$ cat src/rtl/wb_cmd_master.sv
// -----------------------------------------------------------------------------
// wb_cmd_master
//
// Purpose:
//   Byte-stream-driven Wishbone initiator for debug and bring-up. Decodes
//   'W' (0x57) + 4 address + 4 data bytes, or 'R' (0x52) + 4 address bytes,
//   with multi-byte fields MSB first. It then runs one 32-bit classic cyc/ack
//   Wishbone cycle and returns a status byte, followed by 4 read-data bytes
//   for reads, on a valid/ready byte output.
//   Status bytes: 0x06 on ack, 0x15 on timeout (only with the timeout feature).
//
// Optional feature (macro WB_CMD_MASTER_TIMEOUT_EN):
//   When the macro is defined, a bus cycle is abandoned after TIMEOUT cycles
//   without ack. When it is undefined, BUS waits for ack forever.
//
// Parameters:
//   TIMEOUT      cycles to wait for ack before abandoning (1..65535)
//
// Ports:
//   wb_clk       clock, all logic on the rising edge
//   wb_rst       synchronous active-high reset
//   i_rx_data    command byte in
//   i_rx_valid   command byte valid
//   o_rx_ready   command byte accepted when valid & ready
//   o_tx_data    response byte out
//   o_tx_valid   response byte valid
//   i_tx_ready   response sink ready
//   o_wb_adr     bus address
//   o_wb_dat     bus write data
//   o_wb_sel     byte enables (4'hF during a cycle)
//   o_wb_we      1 = write
//   o_wb_cyc     bus cycle request
//   i_wb_rdt     bus read data
//   i_wb_ack     bus acknowledge
//   o_busy       high whenever the FSM is not idle
// -----------------------------------------------------------------------------
module wb_cmd_master #(
    parameter int TIMEOUT = 255
) (
    input  logic        wb_clk,
    input  logic        wb_rst,
    input  logic [7:0]  i_rx_data,
    input  logic        i_rx_valid,
    output logic        o_rx_ready,
    output logic [7:0]  o_tx_data,
    output logic        o_tx_valid,
    input  logic        i_tx_ready,
    output logic [31:0] o_wb_adr,
    output logic [31:0] o_wb_dat,
    output logic [3:0]  o_wb_sel,
    output logic        o_wb_we,
    output logic        o_wb_cyc,
    input  logic [31:0] i_wb_rdt,
    input  logic        i_wb_ack,
    output logic        o_busy
);

    localparam logic [7:0] CMD_WRITE   = 8'h57;
    localparam logic [7:0] CMD_READ    = 8'h52;
    localparam logic [7:0] STAT_ACK    = 8'h06;
    localparam logic [7:0] STAT_TMO    = 8'h15;

    typedef enum logic [2:0] {
        S_IDLE = 3'd0,
        S_ADDR = 3'd1,
        S_DATA = 3'd2,
        S_BUS  = 3'd3,
        S_RESP = 3'd4
    } state_t;

    state_t      r_state;
    state_t      w_next;
    logic [2:0]  r_cnt;
    logic [31:0] r_adr;
    logic [31:0] r_dat;
    logic        r_we;
    logic        r_long;    // response carries 4 data bytes after the status
    logic [39:0] r_tx_sh;   // status byte in [39:32], read data below it

    logic        w_rx_fire;
    logic        w_tx_fire;
    logic        w_ack;
    logic        w_expire;
    logic        w_cnt_inc;

    assign o_rx_ready = (r_state == S_IDLE) || (r_state == S_ADDR) || (r_state == S_DATA);
    assign o_tx_valid = (r_state == S_RESP);
    assign o_tx_data  = r_tx_sh[39:32];
    assign o_wb_cyc   = (r_state == S_BUS);
    assign o_wb_sel   = {4{o_wb_cyc}};
    assign o_wb_we    = r_we;
    assign o_wb_adr   = r_adr;
    assign o_wb_dat   = r_dat;
    assign o_busy     = (r_state != S_IDLE);

    assign w_rx_fire  = i_rx_valid && o_rx_ready;
    assign w_tx_fire  = o_tx_valid && i_tx_ready;
    // Ack only counts while a cycle is open; stale acks after cyc falls are ignored.
    assign w_ack      = i_wb_ack && (r_state == S_BUS);

`ifdef WB_CMD_MASTER_TIMEOUT_EN
    logic [15:0] r_to_cnt;

    // Expiry fires on the cycle the count would reach TIMEOUT, so cyc is high
    // for exactly TIMEOUT cycles; a simultaneous ack takes priority.
    assign w_expire = (r_state == S_BUS) && !i_wb_ack && (r_to_cnt == 16'(TIMEOUT - 1));

    // Timeout counter: zero outside BUS, counts BUS cycles without ack.
    always_ff @(posedge wb_clk) begin
        if (wb_rst) begin
            r_to_cnt <= 16'd0;
        end else if (r_state != S_BUS) begin
            r_to_cnt <= 16'd0;
        end else if (!i_wb_ack) begin
            r_to_cnt <= r_to_cnt + 16'd1;
        end else begin
            r_to_cnt <= r_to_cnt;
        end
    end
`else
    logic w_unused_timeout;
    assign w_unused_timeout = ^16'(TIMEOUT);
    assign w_expire         = 1'b0;
`endif

    // Next-state decode and byte-counter increment request.
    always_comb begin
        w_next    = r_state;
        w_cnt_inc = 1'b0;
        case (r_state)
            S_IDLE: begin
                if (w_rx_fire && ((i_rx_data == CMD_WRITE) || (i_rx_data == CMD_READ))) begin
                    w_next = S_ADDR;
                end else begin
                    w_next = S_IDLE;
                end
            end
            S_ADDR: begin
                if (w_rx_fire) begin
                    w_cnt_inc = 1'b1;
                    if (r_cnt == 3'd3) begin
                        w_next = r_we ? S_DATA : S_BUS;
                    end else begin
                        w_next = S_ADDR;
                    end
                end else begin
                    w_next = S_ADDR;
                end
            end
            S_DATA: begin
                if (w_rx_fire) begin
                    w_cnt_inc = 1'b1;
                    if (r_cnt == 3'd3) begin
                        w_next = S_BUS;
                    end else begin
                        w_next = S_DATA;
                    end
                end else begin
                    w_next = S_DATA;
                end
            end
            S_BUS: begin
                if (w_ack || w_expire) begin
                    w_next = S_RESP;
                end else begin
                    w_next = S_BUS;
                end
            end
            S_RESP: begin
                if (w_tx_fire) begin
                    w_cnt_inc = 1'b1;
                    if (r_cnt == (r_long ? 3'd4 : 3'd0)) begin
                        w_next = S_IDLE;
                    end else begin
                        w_next = S_RESP;
                    end
                end else begin
                    w_next = S_RESP;
                end
            end
            default: begin
                w_next = S_IDLE;
            end
        endcase
    end

    // State register.
    always_ff @(posedge wb_clk) begin
        if (wb_rst) begin
            r_state <= S_IDLE;
        end else begin
            r_state <= w_next;
        end
    end

    // Byte counter: cleared on every state change, otherwise counts transfers.
    always_ff @(posedge wb_clk) begin
        if (wb_rst) begin
            r_cnt <= 3'd0;
        end else if (w_next != r_state) begin
            r_cnt <= 3'd0;
        end else if (w_cnt_inc) begin
            r_cnt <= r_cnt + 3'd1;
        end else begin
            r_cnt <= r_cnt;
        end
    end

    // Datapath: command capture, read-data latch and response shifter.
    always_ff @(posedge wb_clk) begin
        if (wb_rst) begin
            r_adr   <= 32'd0;
            r_dat   <= 32'd0;
            r_we    <= 1'b0;
            r_long  <= 1'b0;
            r_tx_sh <= 40'd0;
        end else begin
            case (r_state)
                S_IDLE: begin
                    if (w_rx_fire && (i_rx_data == CMD_WRITE)) begin
                        r_we <= 1'b1;
                    end else if (w_rx_fire && (i_rx_data == CMD_READ)) begin
                        r_we <= 1'b0;
                    end else begin
                        r_we <= r_we;
                    end
                end
                S_ADDR: begin
                    if (w_rx_fire) begin
                        r_adr <= {r_adr[23:0], i_rx_data};
                    end
                end
                S_DATA: begin
                    if (w_rx_fire) begin
                        r_dat <= {r_dat[23:0], i_rx_data};
                    end
                end
                S_BUS: begin
                    if (w_ack) begin
                        r_tx_sh <= {STAT_ACK, (r_we ? 32'd0 : i_wb_rdt)};
                        r_long  <= ~r_we;
                    end else if (w_expire) begin
                        r_tx_sh <= {STAT_TMO, 32'd0};
                        r_long  <= 1'b0;
                    end
                end
                S_RESP: begin
                    // Shift the next byte up on acceptance so it is presented without a bubble.
                    if (w_tx_fire) begin
                        r_tx_sh <= {r_tx_sh[31:0], 8'd0};
                    end
                end
                default: begin
                    r_tx_sh <= r_tx_sh;
                end
            endcase
        end
    end

endmodule

$ cat config.mk
export PLATFORM = ihp-sg13g2
export DESIGN_NAME = wb_cmd_master
export DESIGN_NICKNAME = d
export VERILOG_FILES = /design/src/rtl/wb_cmd_master.sv
export SDC_FILE = /design/constraint.sdc
export NUM_CORES = 1
export LEC_CHECK = 0
export BUFFER_PORTS_ARGS = -buffer_cell sg13g2_buf_2
export CAP_MARGIN = 40
export CORE_ASPECT_RATIO = 1.75
export CORE_MARGIN = 20
export CORE_UTILIZATION = 55
export CTS_CLUSTER_SIZE = 7
export DETAILED_ROUTE_END_ITERATION = 8
export GPL_TIMING_DRIVEN = 1
export PLACE_DENSITY = 0.81
export SLEW_MARGIN = 20
export SYNTH_ARGS = -nofsm -noshare
export SYNTH_HDL_FRONTEND = slang
export SYNTH_SLANG_ARGS = --single-unit
export TNS_END_PERCENT = 100
$ cat constraint.sdc
create_clock -name wb_clk -period 1.3 [get_ports wb_clk]
set_input_delay 0.195 -clock wb_clk [delete_from_list [all_inputs] [get_ports wb_clk]]
set_output_delay 0.195 -clock wb_clk [all_outputs]
set_load 0.02 [all_outputs]
## Word-level counts from Yosys, hierarchy flattened

Cells that the tools add are included.

- Bits of input ports: 45
- ROM bits: 0
- Memory bits (writable): 0
- Bits in latches: 0
- Flip-flop bits (word level): 112
- Memories kept: 0
- Word-level logic and storage cells: 61

- Muxes and demuxes: 21
- $add $sub $neg: 1
- $lt $le $gt $ge: 0
- Bitwise operators: 1
- Eq/ne operators: 11
- Div/mod/pow operators: 0
- $mul: 0
- Reductions and logical operators: 20
- Shift operators: 0

Operators with widths:

| cell | number |
|---|---|
| $mux W40 | 2 |
| $pmux W40 S2 | 1 |
| $mux W32 | 1 |
| $mux W3 | 6 |
| $eq A8 B7 Y1 const B | 2 |
| $pmux W3 S5 | 1 |
| $eq A3 B2 Y1 const B | 3 |
| $mux W1 | 8 |
| $reduce_and A2 Y1 | 4 |
| $logic_and A1 B1 Y1 | 6 |
| $ne A2 B1 Y1 const B | 2 |
| $reduce_bool A2 Y1 | 2 |
| $reduce_or A2 Y1 | 2 |
| $add A3 B1 Y3 const B | 1 |
| $eq A3 B1 Y1 const B | 1 |
| $eq A3 B3 Y1 | 1 |
| $eq A3 B3 Y1 const B | 1 |
| $logic_not A3 Y1 | 1 |
| $logic_or A1 B1 Y1 | 3 |
| $ne A3 B3 Y1 | 1 |
| $reduce_and A3 Y1 | 1 |
| $reduce_bool A3 Y1 | 1 |
| $mux W2 | 1 |
| $pmux W1 S2 | 1 |
| $not A1 Y1 | 1 |

## Logic depth before layout (Yosys ltp)

Gate-level depths: netlist of the first run.

- Depth in word-level cells: 9
- Mapped depth: 8
- Depth with buffers taken out: 5

## Least setup slack after synthesis of the first run

OpenSTA, ideal clock, no wires.

- Path kind: reg-to-reg
- Start: register r_state[1]
- End: register r_dat[31] (netlist: o_wb_dat[31])
- Data arrival time: 0.932 ns
- Cell stages (with the launch flop): 7
- Clock period less this slack: 1.057 ns
- Setup slack: 0.243 ns
- Data required time: 1.176 ns
- Cell sequence: dfrbpq_1 -> buf_16 -> inv_8 -> nor4_2 -> buf_8 -> nand2_2 -> a21oi_2

- Word-level cells in the longest chain between the ends: 5
- Elaborated cells between the ends (all ways): 7
- Classes of those cells: eq/ne: 2; reduce/logical: 5

Ends and longest elaborated chain:

| item | line | RTL |
|---|---|---|
| start, declared | 71 | `state_t r_state;` |
| start signal, assigned | 192 | `r_state <= w_next;` |
| $eq A3 B1 Y1 / $logic_not A3 Y1 (equally long branches) | 86 | `assign o_rx_ready = (r_state == S_IDLE) \|\| (r_state == S_ADDR) \|\| (r_state == S_DATA);` |
| $logic_or A1 B1 Y1 (2 in a row) | 86 |  |
| $logic_and A1 B1 Y1 | 96 | `assign w_rx_fire = i_rx_valid && o_rx_ready;` |
| $reduce_and A2 Y1 (no line) * | n/a |  |
| end signal, assigned | 235 | `r_dat <= {r_dat[23:0], i_rx_data};` |
| end, declared | 75 | `logic [31:0] r_dat;` |

Mark *: on every way between the ends. The rest lies on a longest branch, timed or not.
A chain may end at the register's enable or synchronous reset.

## Worst setup path after layout of the first run

- Start: register r_state[0]
- End: register r_dat[17] (netlist: o_wb_dat[17])

The elaborated chain is that of the path after synthesis.

==> flow_summary.yaml, run 1 <==
run_status:
  status: "finished, violations left"
  violations: "max-fanout violations"
yosys:
  synth_cells: 619
  ys.warnings.count: 1
  ys_ff_latch: 112
  post_synth_instance_area_um2: 10310
  ys_seq_area_share_pct: 53.22
  yosysUniqueCellTypes: 37
  yosys.area.top_type: "dfrbpq_1"
  postSynthAreaPerCell_um2: 16.65
  yosysMostFrequentCell: "nand2_1"
  synth_commonest_cells: "nand2_1 (126), dfrbpq_1 (112), a21oi_1 (107), nor3_1 (57), buf_1 (33)"
  synth.top_cell.area_share_pct: 53.22
  synthFlopType: "dfrbpq_1"
  synthTopCellsByArea: "dfrbpq_1 (53%), a21oi_1 (9.4%), nand2_1 (8.9%)"
global_routing:
  grt_usage_pct: 10.02
  grt_first_pass_wirelength_um: 35430
  grt_max_degree: 17
  grt-ovfl-total: 0
  antenna_found_initial: 0
  grt_pass1_vias: 5088
clock_tree:
  htree_levels: 4
  cts_inserted_buffers: 17
  cts.clk_slew.worst_paths_ps: 30
  cts_buffer_depth: 2
  clock_latency_ps: 300
  cts_tree: "built"
  cts_num_sinks: 112
  cts_hold_buf: 0
  root_buffer: "buf_8"
worst_setup_path:
  critPathRequiredTime_ps: 1460
  worstSetupPathType: "flop to flop"
  path_max_fanout: 8
  critPathCaptureType: "flop"
  arrival_ps: 1380
  cp-start-kind: "flop"
power_and_ir_drop:
  p_sw_mw: 1.058
  combPwrFrac_pct: 2.5
  peakVddDrop_mv: 10.99
  power.internal_mw: 6.568
  switching_share_pct: 13.87
  p_per_area_nw_per_um2: 587.1
  power.total_mw: 7.627
  clockPowerShare_pct: 36.4
  p_leak_nw: 412.2
  seq_power_share_pct: 61.2
sta:
  period_needed_ps: 1218
  tightest_slew_ps: 260.6
  max_freq_mhz: 821.3
  skew_ps: 5.417
  drv_fanout: 1
  finalCritPeriodShare_pct: 93.66
  slew_violations: 0
  slew_headroom_pct: 89.61
  hold_violations: 0
  finalSetupViolCount: 0
  rsz0062_at_grt: "false"
finish:
  design_area_um2: 12990
  nFillCells: 867
  diodes: 0
  drive_above_1_share_pct: 21.61
  instances_no_fill: 893
  syn2layout_area_growth_pct: 26.01
  fin_nets: 940
route:
  ant_nets: 0
  drc: 0
  wl_per_cell_um: 25.44
  dr.pass1.iters: 4
  drtIter0Drc: 338
  drt_wl_total_um: 22720
  vias: 5222
  via_per_inst: 5.848
worst_hold_path:
  holdCritPathClass: "input port to flop"
floorplanning:
  initial_utilization_pct: 56.23
  boundaryPins: 126
  dieWidth_um: 143.5
  die_h_um: 221.1
  dieArea_um2: 31730
  rows: 47
  nWellTaps: 0
  core-area_um2: 18330
flow_run:
  max_cap_viol_count: 0
placement:
  place_hpwl_um: 18450
  dp_cells: 874
  numPortBuffers: 125
  place_area_um2: 12160
  gp_congestion: 0.5486
## placed cells by master, fill, tap and decap left out, types with 2 or more instances in the layout
| cell | instances |
|---|---|
| dfrbpq_1 | 111 |
| tiehi | 112 |
| xor2_1 | 2 |
| nand2_2 | 15 |
| buf_4 | 5 |
| buf_2 | 140 |
| a21o_1 | 3 |
| a22oi_1 | 2 |
| nor2_1 | 4 |
| nand3b_1 | 2 |
| nor4_1 | 2 |
| nand4_1 | 15 |
| inv_2 | 2 |
| nor2_2 | 2 |
| a221oi_1 | 28 |
| nor3_1 | 57 |
| and2_1 | 2 |
| nand2b_1 | 24 |
| buf_16 | 16 |
| buf_8 | 6 |
| or2_1 | 3 |
| a21oi_1 | 107 |
| o21ai_1 | 4 |
| nor2b_1 | 3 |
| buf_1 | 68 |
| nand3_1 | 16 |
| nor2b_2 | 2 |
| inv_1 | 6 |
| nand2_1 | 124 |
## layer usage
metal   part of all wire, %  global-route usage [%]  wire [um]
Metal5                    0                       0          0
Metal4                  4.8                  0.5211       1098
Metal3                   40                   13.39       8977
Metal2                   56                   27.75      12640
## cells by family after synthesis
family                    count (synthesis)  synth area share, %
DFF                                     112                53.22
and+or+nand+nor                         277                23.02
AOI/OAI and AO/OA                       145                14.43
other                                     1              0.07040
xor gates and xnor gates                  3               0.4224
buffers and inverters                    81                8.835
## power by group through the flow
stage | Combinational (mW) | Sequential [mW] | Clock, mW
final | 0.189 | 4.66 | 2.77
after global routing | 0.211 | 4.66 | 2.93
after CTS | 0.179 | 4.66 | 2.81
after detailed placement | 0.178 | 4.71 | 0
after global placement | 0.172 | 4.71 | 0
after floorplan | 0.0954 | 4.71 | 0
## area by class of cell
class | instances | area, um2 | share of cell area [%]
Tie cell | 112 | 812.9 | 6.257
Timing Repair Buffer | 218 | 1954 | 15.04
Clock buffer | 17 | 749.3 | 5.768
Multi-Input combinational cell | 425 | 3921 | 30.18
Sequential cell | 112 | 5489 | 42.25
Inverter | 9 | 65.32 | 0.5028
## per-stage QoR
stage	hold WS [ps]	util, %	TNS, ps	worst slack, ps
final	88.19	70.86	0	82.41
after global routing	72.71	70.86	0	2.841
after CTS	70.47	70.51	0	21.73
after detailed placement	286.5	66.30	-51.51	-21.32
after global placement	286.8	66.26	0	67.57
after floorplan	275.5	-	0	243.2
## worst paths after layout
kind,startpoint,endpoint,slack [ps],depth (start not counted)
setup / recovery,r_state[0],o_wb_dat[17],80,6
hold / removal,i_wb_rdt[1],r_tx_sh[1],90,3
setup reg to reg,r_state[0],o_wb_dat[17],80,6
hold reg to reg,o_wb_adr[24],o_wb_adr[24],290,2
## worst max-delay path: stages (launching register included)
cell and delay (ps):
dfrbpq_1 210, buf_1 130, nor4_2 260, buf_4 210
buf_8 100, nand2_1 70, a21oi_1 100
## timing repair
action                     in CTS  in global routing
setup buffers                   1                  1
setup endpoints to repair       9                 59
resized for setup               5                 15
pin swaps                       0                  1
## flip-flops by register name, summed over array words and instances, names as in the netlist
signal    cells
r_cnt         3
r_tx_sh      40
o_wb_we       1
r_long        1
r_state       3
o_wb_adr     32
o_wb_dat     32
(Power assumes the default switching activity.)
==> run 2: changes to the inputs <==
--- a/config.mk
+++ b/config.mk
@@ -10,10 +10,11 @@
 export CORE_ASPECT_RATIO = 1.75
 export CORE_MARGIN = 20
 export CORE_UTILIZATION = 55
+export CTS_CLUSTER_DIAMETER = 120
 export CTS_CLUSTER_SIZE = 7
 export DETAILED_ROUTE_END_ITERATION = 8
 export GPL_TIMING_DRIVEN = 1
-export PLACE_DENSITY = 0.81
+export PLACE_DENSITY = 0.87
 export SLEW_MARGIN = 20
 export SYNTH_ARGS = -nofsm -noshare
 export SYNTH_HDL_FRONTEND = slang
==> flow_summary.yaml, run 2 (synthesized netlist as in run 1, its figures left out) <==
global_routing:
  grt_usage_pct: 9.942
  grt_pass1_vias: 5130
  grt_first_pass_wirelength_um: 35090
  grt-ovfl-total: 0
  grt_max_degree: 17
  antenna_found_initial: 0
worst_setup_path:
  cp_top_family: "buffers and inverters"
  arrival_ps: 1400
  max_stage_delay_ps: 210
  worstSetupPathType: "flop to flop"
  cp_num_buf_inv: 3
  crit_slowest_cell: "dfrbpq_1"
  critPathRequiredTime_ps: 1470
  cp-start-kind: "flop"
  cpMostUsedCell: "buf_1"
  reg2reg_from: "r_state[1]"
  cp-startpoint: "r_state[1]"
  crit_path_cell_trace: "nor2_2 > buf_1 > buf_1 > buf_1 > a21oi_1 > a221oi_1 > nor3_1"
  path_max_fanout: 8
  critPathCaptureType: "flop"
sta:
  hold_violations: 0
  rsz0062_at_grt: "false"
  finalCritPeriodShare_pct: 94.66
  setup_tns_ps: 0
  tightest_slew_ps: 276.8
  slew_violations: 0
  skew_ps: 5.890
  drv_fanout: 1
  finalSetupViolCount: 0
  max_freq_mhz: 812.6
  period_needed_ps: 1231
  slew_headroom_pct: 88.96
clock_tree:
  root_buffer: "buf_8"
  clock_latency_ps: 300
  cts_inserted_buffers: 17
  cts_buffer_depth: 2
  cts_tree: "built"
  cts_hold_buf: 0
  cts.clk_slew.worst_paths_ps: 30
  htree_levels: 4
  cts_num_sinks: 112
route:
  drt_wl_total_um: 22990
  ant_nets: 0
  drc: 0
  via_per_inst: 5.983
  wl_per_cell_um: 25.75
  drtIter0Drc: 338
  dr.pass1.iters: 5
  vias: 5343
power_and_ir_drop:
  p_leak_nw: 414.4
  peakVddDrop_mv: 13.20
  power.total_mw: 7.627
  p_per_area_nw_per_um2: 588.6
floorplanning:
  dieWidth_um: 143.5
  boundaryPins: 126
  die_h_um: 221.1
  rows: 47
  initial_utilization_pct: 56.23
  core-area_um2: 18330
  nWellTaps: 0
  dieArea_um2: 31730
finish:
  seqCellArea_um2: 5489
  largest_reg_flops: 40
  multiInputGateArea_um2: 3915
  nFillCells: 844
  fin_nets: 940
  regMostFlops: "r_tx_sh"
  syn2layout_area_growth_pct: 25.69
  drive_above_1_share_pct: 21.61
  final_util_pct: 70.68
  final_common_cell: "buf_2"
  mostFrequentLayoutCells: "buf_2 (145), nand2_1 (125), tiehi (112)"
  diodes: 0
run_status:
  status: "finished, violations left"
  violations: "max-fanout violations"
worst_hold_path:
  hold_start: "i_wb_rdt[4]"
  holdCritPathClass: "input port to flop"
flow_run:
  max_cap_viol_count: 0
placement:
  place_hpwl_um: 18160
  numPortBuffers: 125
  gp_congestion: 0.5437
run 2: cell count changes in the layout (fill, tap and decap cells not counted):
cell | before | now
and2_1 | 2 | 3
buf_8 | 6 | 4
inv_4 | 0 | 1
nand2_2 | 15 | 14
inv_2 | 2 | 1
buf_2 | 140 | 145
nand2_1 | 124 | 125
buf_1 | 68 | 66
buf_4 | 5 | 4
and2_2 | 1 | 0
run 2: final cells by class:
type,instances,area share [%]
Clock buffer,17,5.783
Inverter,9,0.5321
Multi-Input combinational cell,425,30.22
Sequential cell,112,42.36
Tie cell,112,6.273
Timing Repair Buffer,218,14.84
run 2: worst min-delay path: cells and delay by family:
family	cells	cell delay [ps]
buffers and inverters	1	60
AOI/OAI and AO/OA	1	60
and+or+nand+nor	1	40
run 2: report_power, final:
group / switching (mW) / internal [mW]
combinational: 0.127 / 0.0648
sequential: 0.000401 / 4.66
clock: 0.930 / 1.84
total: 1.06 / 6.57
run 2: stage by stage:
stage	cells	hold slack [ps]	cell area, um2	worst slack, ps
after detailed placement	872	287.4	12140	37.08
after floorplan	730	275.5	11120	243.2
after global placement	872	286.2	12140	110.3
after global routing	893	77.86	12960	16.90
after CTS	889	75.88	12900	0.3605
final	893	91.41	12960	69.39
run 2: worst paths after layout:
kind                       to  slack, ps  depth (start not counted)
setup reg to reg  r_tx_sh[13]         70                          7
hold reg to reg   r_tx_sh[38]        300                          2
setup / recovery  r_tx_sh[13]         70                          7
hold / removal     r_tx_sh[4]         90                          3
run 2: what timing repair did:
item,in CTS,in global routing
setup endpoints to repair,2,66
pin swaps,1,4
gates resized for setup,3,8
setup buffers,0,4
run 2: metal layers:
| layer | track usage (%) | routed length [um] | vias to the layer above |
|---|---|---|---|
| Metal1 | - | - | 2678 |
| Metal2 | 27.33 | 12650 | 2457 |
| Metal3 | 13.49 | 9125 | 208 |
| Metal4 | 0.4632 | 1213 | 0 |
| Metal5 | 0 | 0 | - |
==> run 3: changes to the inputs <==
--- a/config.mk
+++ b/config.mk
@@ -7,7 +7,6 @@
 export LEC_CHECK = 0
 export BUFFER_PORTS_ARGS = -buffer_cell sg13g2_buf_2
 export CAP_MARGIN = 40
-export CORE_ASPECT_RATIO = 1.75
 export CORE_MARGIN = 20
 export CORE_UTILIZATION = 55
 export CTS_CLUSTER_DIAMETER = 120
==> flow_summary.yaml, run 3 (synthesized netlist as in run 1, its figures left out) <==
worst_hold_path:
  holdCritPathClass: "input port to flop"
route:
  via_per_inst: 5.681
  ant_nets: 0
  drt_wl_total_um: 21340
  vias: 5079
  drc: 0
  dr.pass1.iters: 4
  wl_per_cell_um: 23.87
  drtIter0Drc: 260
sta:
  rsz0062_at_grt: "false"
  drv_fanout: 1
  slew_headroom_pct: 89.99
  max_freq_mhz: 812.3
  slew_violations: 0
  finalCritPeriodShare_pct: 94.69
  period_needed_ps: 1231
  skew_ps: 7.834
  finalSetupViolCount: 0
  tightest_slew_ps: 251.0
  hold_violations: 0
  hold_slack_ps: 49.76
worst_setup_path:
  critPathCaptureType: "output port"
  cp-startpoint: "r_state[2]"
  setup.worst_path.end: "o_tx_valid"
  path_max_fanout: 8
  reg2reg_from: "r_state[0]"
  critPathRequiredTime_ps: 1110
  worstSetupPathType: "flop to output port"
  reg2reg_to: "r_tx_sh[16]"
  arrival_ps: 1040
  cp-start-kind: "flop"
  rrSetupSlack_ps: 80
  r2r_cells: 8
finish:
  design_area_um2: 12620
  drive_above_1_share_pct: 21.81
  final_common_cell: "buf_2"
  diodes: 0
  syn2layout_area_growth_pct: 22.46
  nFillCells: 894
  mostFrequentLayoutCells: "buf_2 (140), nand2_1 (124), tiehi (112)"
  regMostFlops: "r_tx_sh"
  fin_nets: 941
  largest_reg_flops: 40
clock_tree:
  cts_buffer_depth: 2
  root_buffer: "buf_4"
  cts.clk_slew.worst_paths_ps: 40
  htree_levels: 4
  cts_hold_buf: 0
  cts_num_sinks: 112
  clock_latency_ps: 340
  cts_inserted_buffers: 17
  cts_tree: "built"
run_status:
  status: "finished, violations left"
  violations: "max-fanout violations"
placement:
  gp_congestion: 0.5269
  numPortBuffers: 125
  place_hpwl_um: 17120
  place_area_um2: 12110
power_and_ir_drop:
  switching_share_pct: 13.74
  p_leak_nw: 399.9
  peakVddDrop_mv: 9.314
  seq_power_share_pct: 71.1
  clockPowerShare_pct: 26.0
  combPwrFrac_pct: 2.9
  p_sw_mw: 0.8995
  p_per_area_nw_per_um2: 518.6
  power.internal_mw: 5.647
flow_run:
  max_cap_viol_count: 0
floorplanning:
  dieArea_um2: 31300
  dieWidth_um: 176.9
  nWellTaps: 0
  boundaryPins: 126
  core-area_um2: 18040
  rows: 35
  die_h_um: 176.9
  initial_utilization_pct: 57.16
global_routing:
  antenna_found_initial: 0
  grt_max_degree: 17
  grt_pass1_vias: 5181
  grt_first_pass_wirelength_um: 33600
  grt-ovfl-total: 0
  grt_usage_pct: 9.210
[run 3: critical path, stage by stage (launching register included)]
cell and delay (ps):
dfrbpq_2 230, buf_4 130, nand2_2 90, inv_4 70, buf_8 90, buf_2 90
[run 3: worst min path at each step]
stage / slack, ps / end / startpoint / depth (start not counted)
global route: 30 / r_tx_sh[4] / i_wb_rdt[4] / 3
finish: 50 / r_tx_sh[4] / i_wb_rdt[4] / 3
detailed placement: 290 / o_wb_dat[24] / o_wb_dat[24] / 2
global placement: 290 / o_wb_adr[26] / o_wb_adr[26] / 2
CTS: 40 / r_tx_sh[4] / i_wb_rdt[4] / 3
floorplan: 280 / r_tx_sh[32] / r_tx_sh[32] / 2
[run 3: repair_timing]
item                       4_1_cts  5_1_grt
gates resized for setup         10       17
setup buffers                    3        1
pin swaps                        2        2
setup endpoints to repair       12       67
[run 3: per-stage QoR]
| stage | total power, mW | setup TNS, ps | utilization (%) | cells | worst slack (ps) |
|---|---|---|---|---|---|
| after detailed placement | 4.885 | -0.7853 | 67.16 | 873 | -0.7853 |
| after floorplan | 4.804 | 0 | - | 730 | 243.2 |
| after global routing | 6.715 | 0 | 70.00 | 894 | 5.110 |
| after CTS | 6.578 | 0 | 69.62 | 893 | 1.988 |
| final | 6.547 | 0 | 70.00 | 894 | 68.99 |
| after global placement | 4.882 | 0 | 67.16 | 873 | 78.83 |
[run 3: final cells by class]
type	count	area [um2]	area share (%)
clock buffers	17	391.9	3.104
flip-flops and latches	112	5492	43.50
repair buffers	219	1936	15.33
tie cells	112	812.9	6.439
multi-input cells	425	3923	31.07
inverters	9	68.95	0.5461
[run 3: power groups by stage]
| stage | Combinational [mW] | Sequential, mW | Clock (mW) |
|---|---|---|---|
| after floorplan | 0.0954 | 4.71 | 0 |
| after global placement | 0.174 | 4.71 | 0 |
| after detailed placement | 0.177 | 4.71 | 0 |
| after CTS | 0.179 | 4.65 | 1.75 |
| after global routing | 0.210 | 4.65 | 1.86 |
| final | 0.189 | 4.65 | 1.70 |
[run 3: per-layer routing]
metal	track usage, %	share of wire [%]	wire length, um
Metal3	13.52	41	8801
Metal2	24.57	56	11910
Metal5	0	0.056	12
Metal4	0.08766	2.9	615
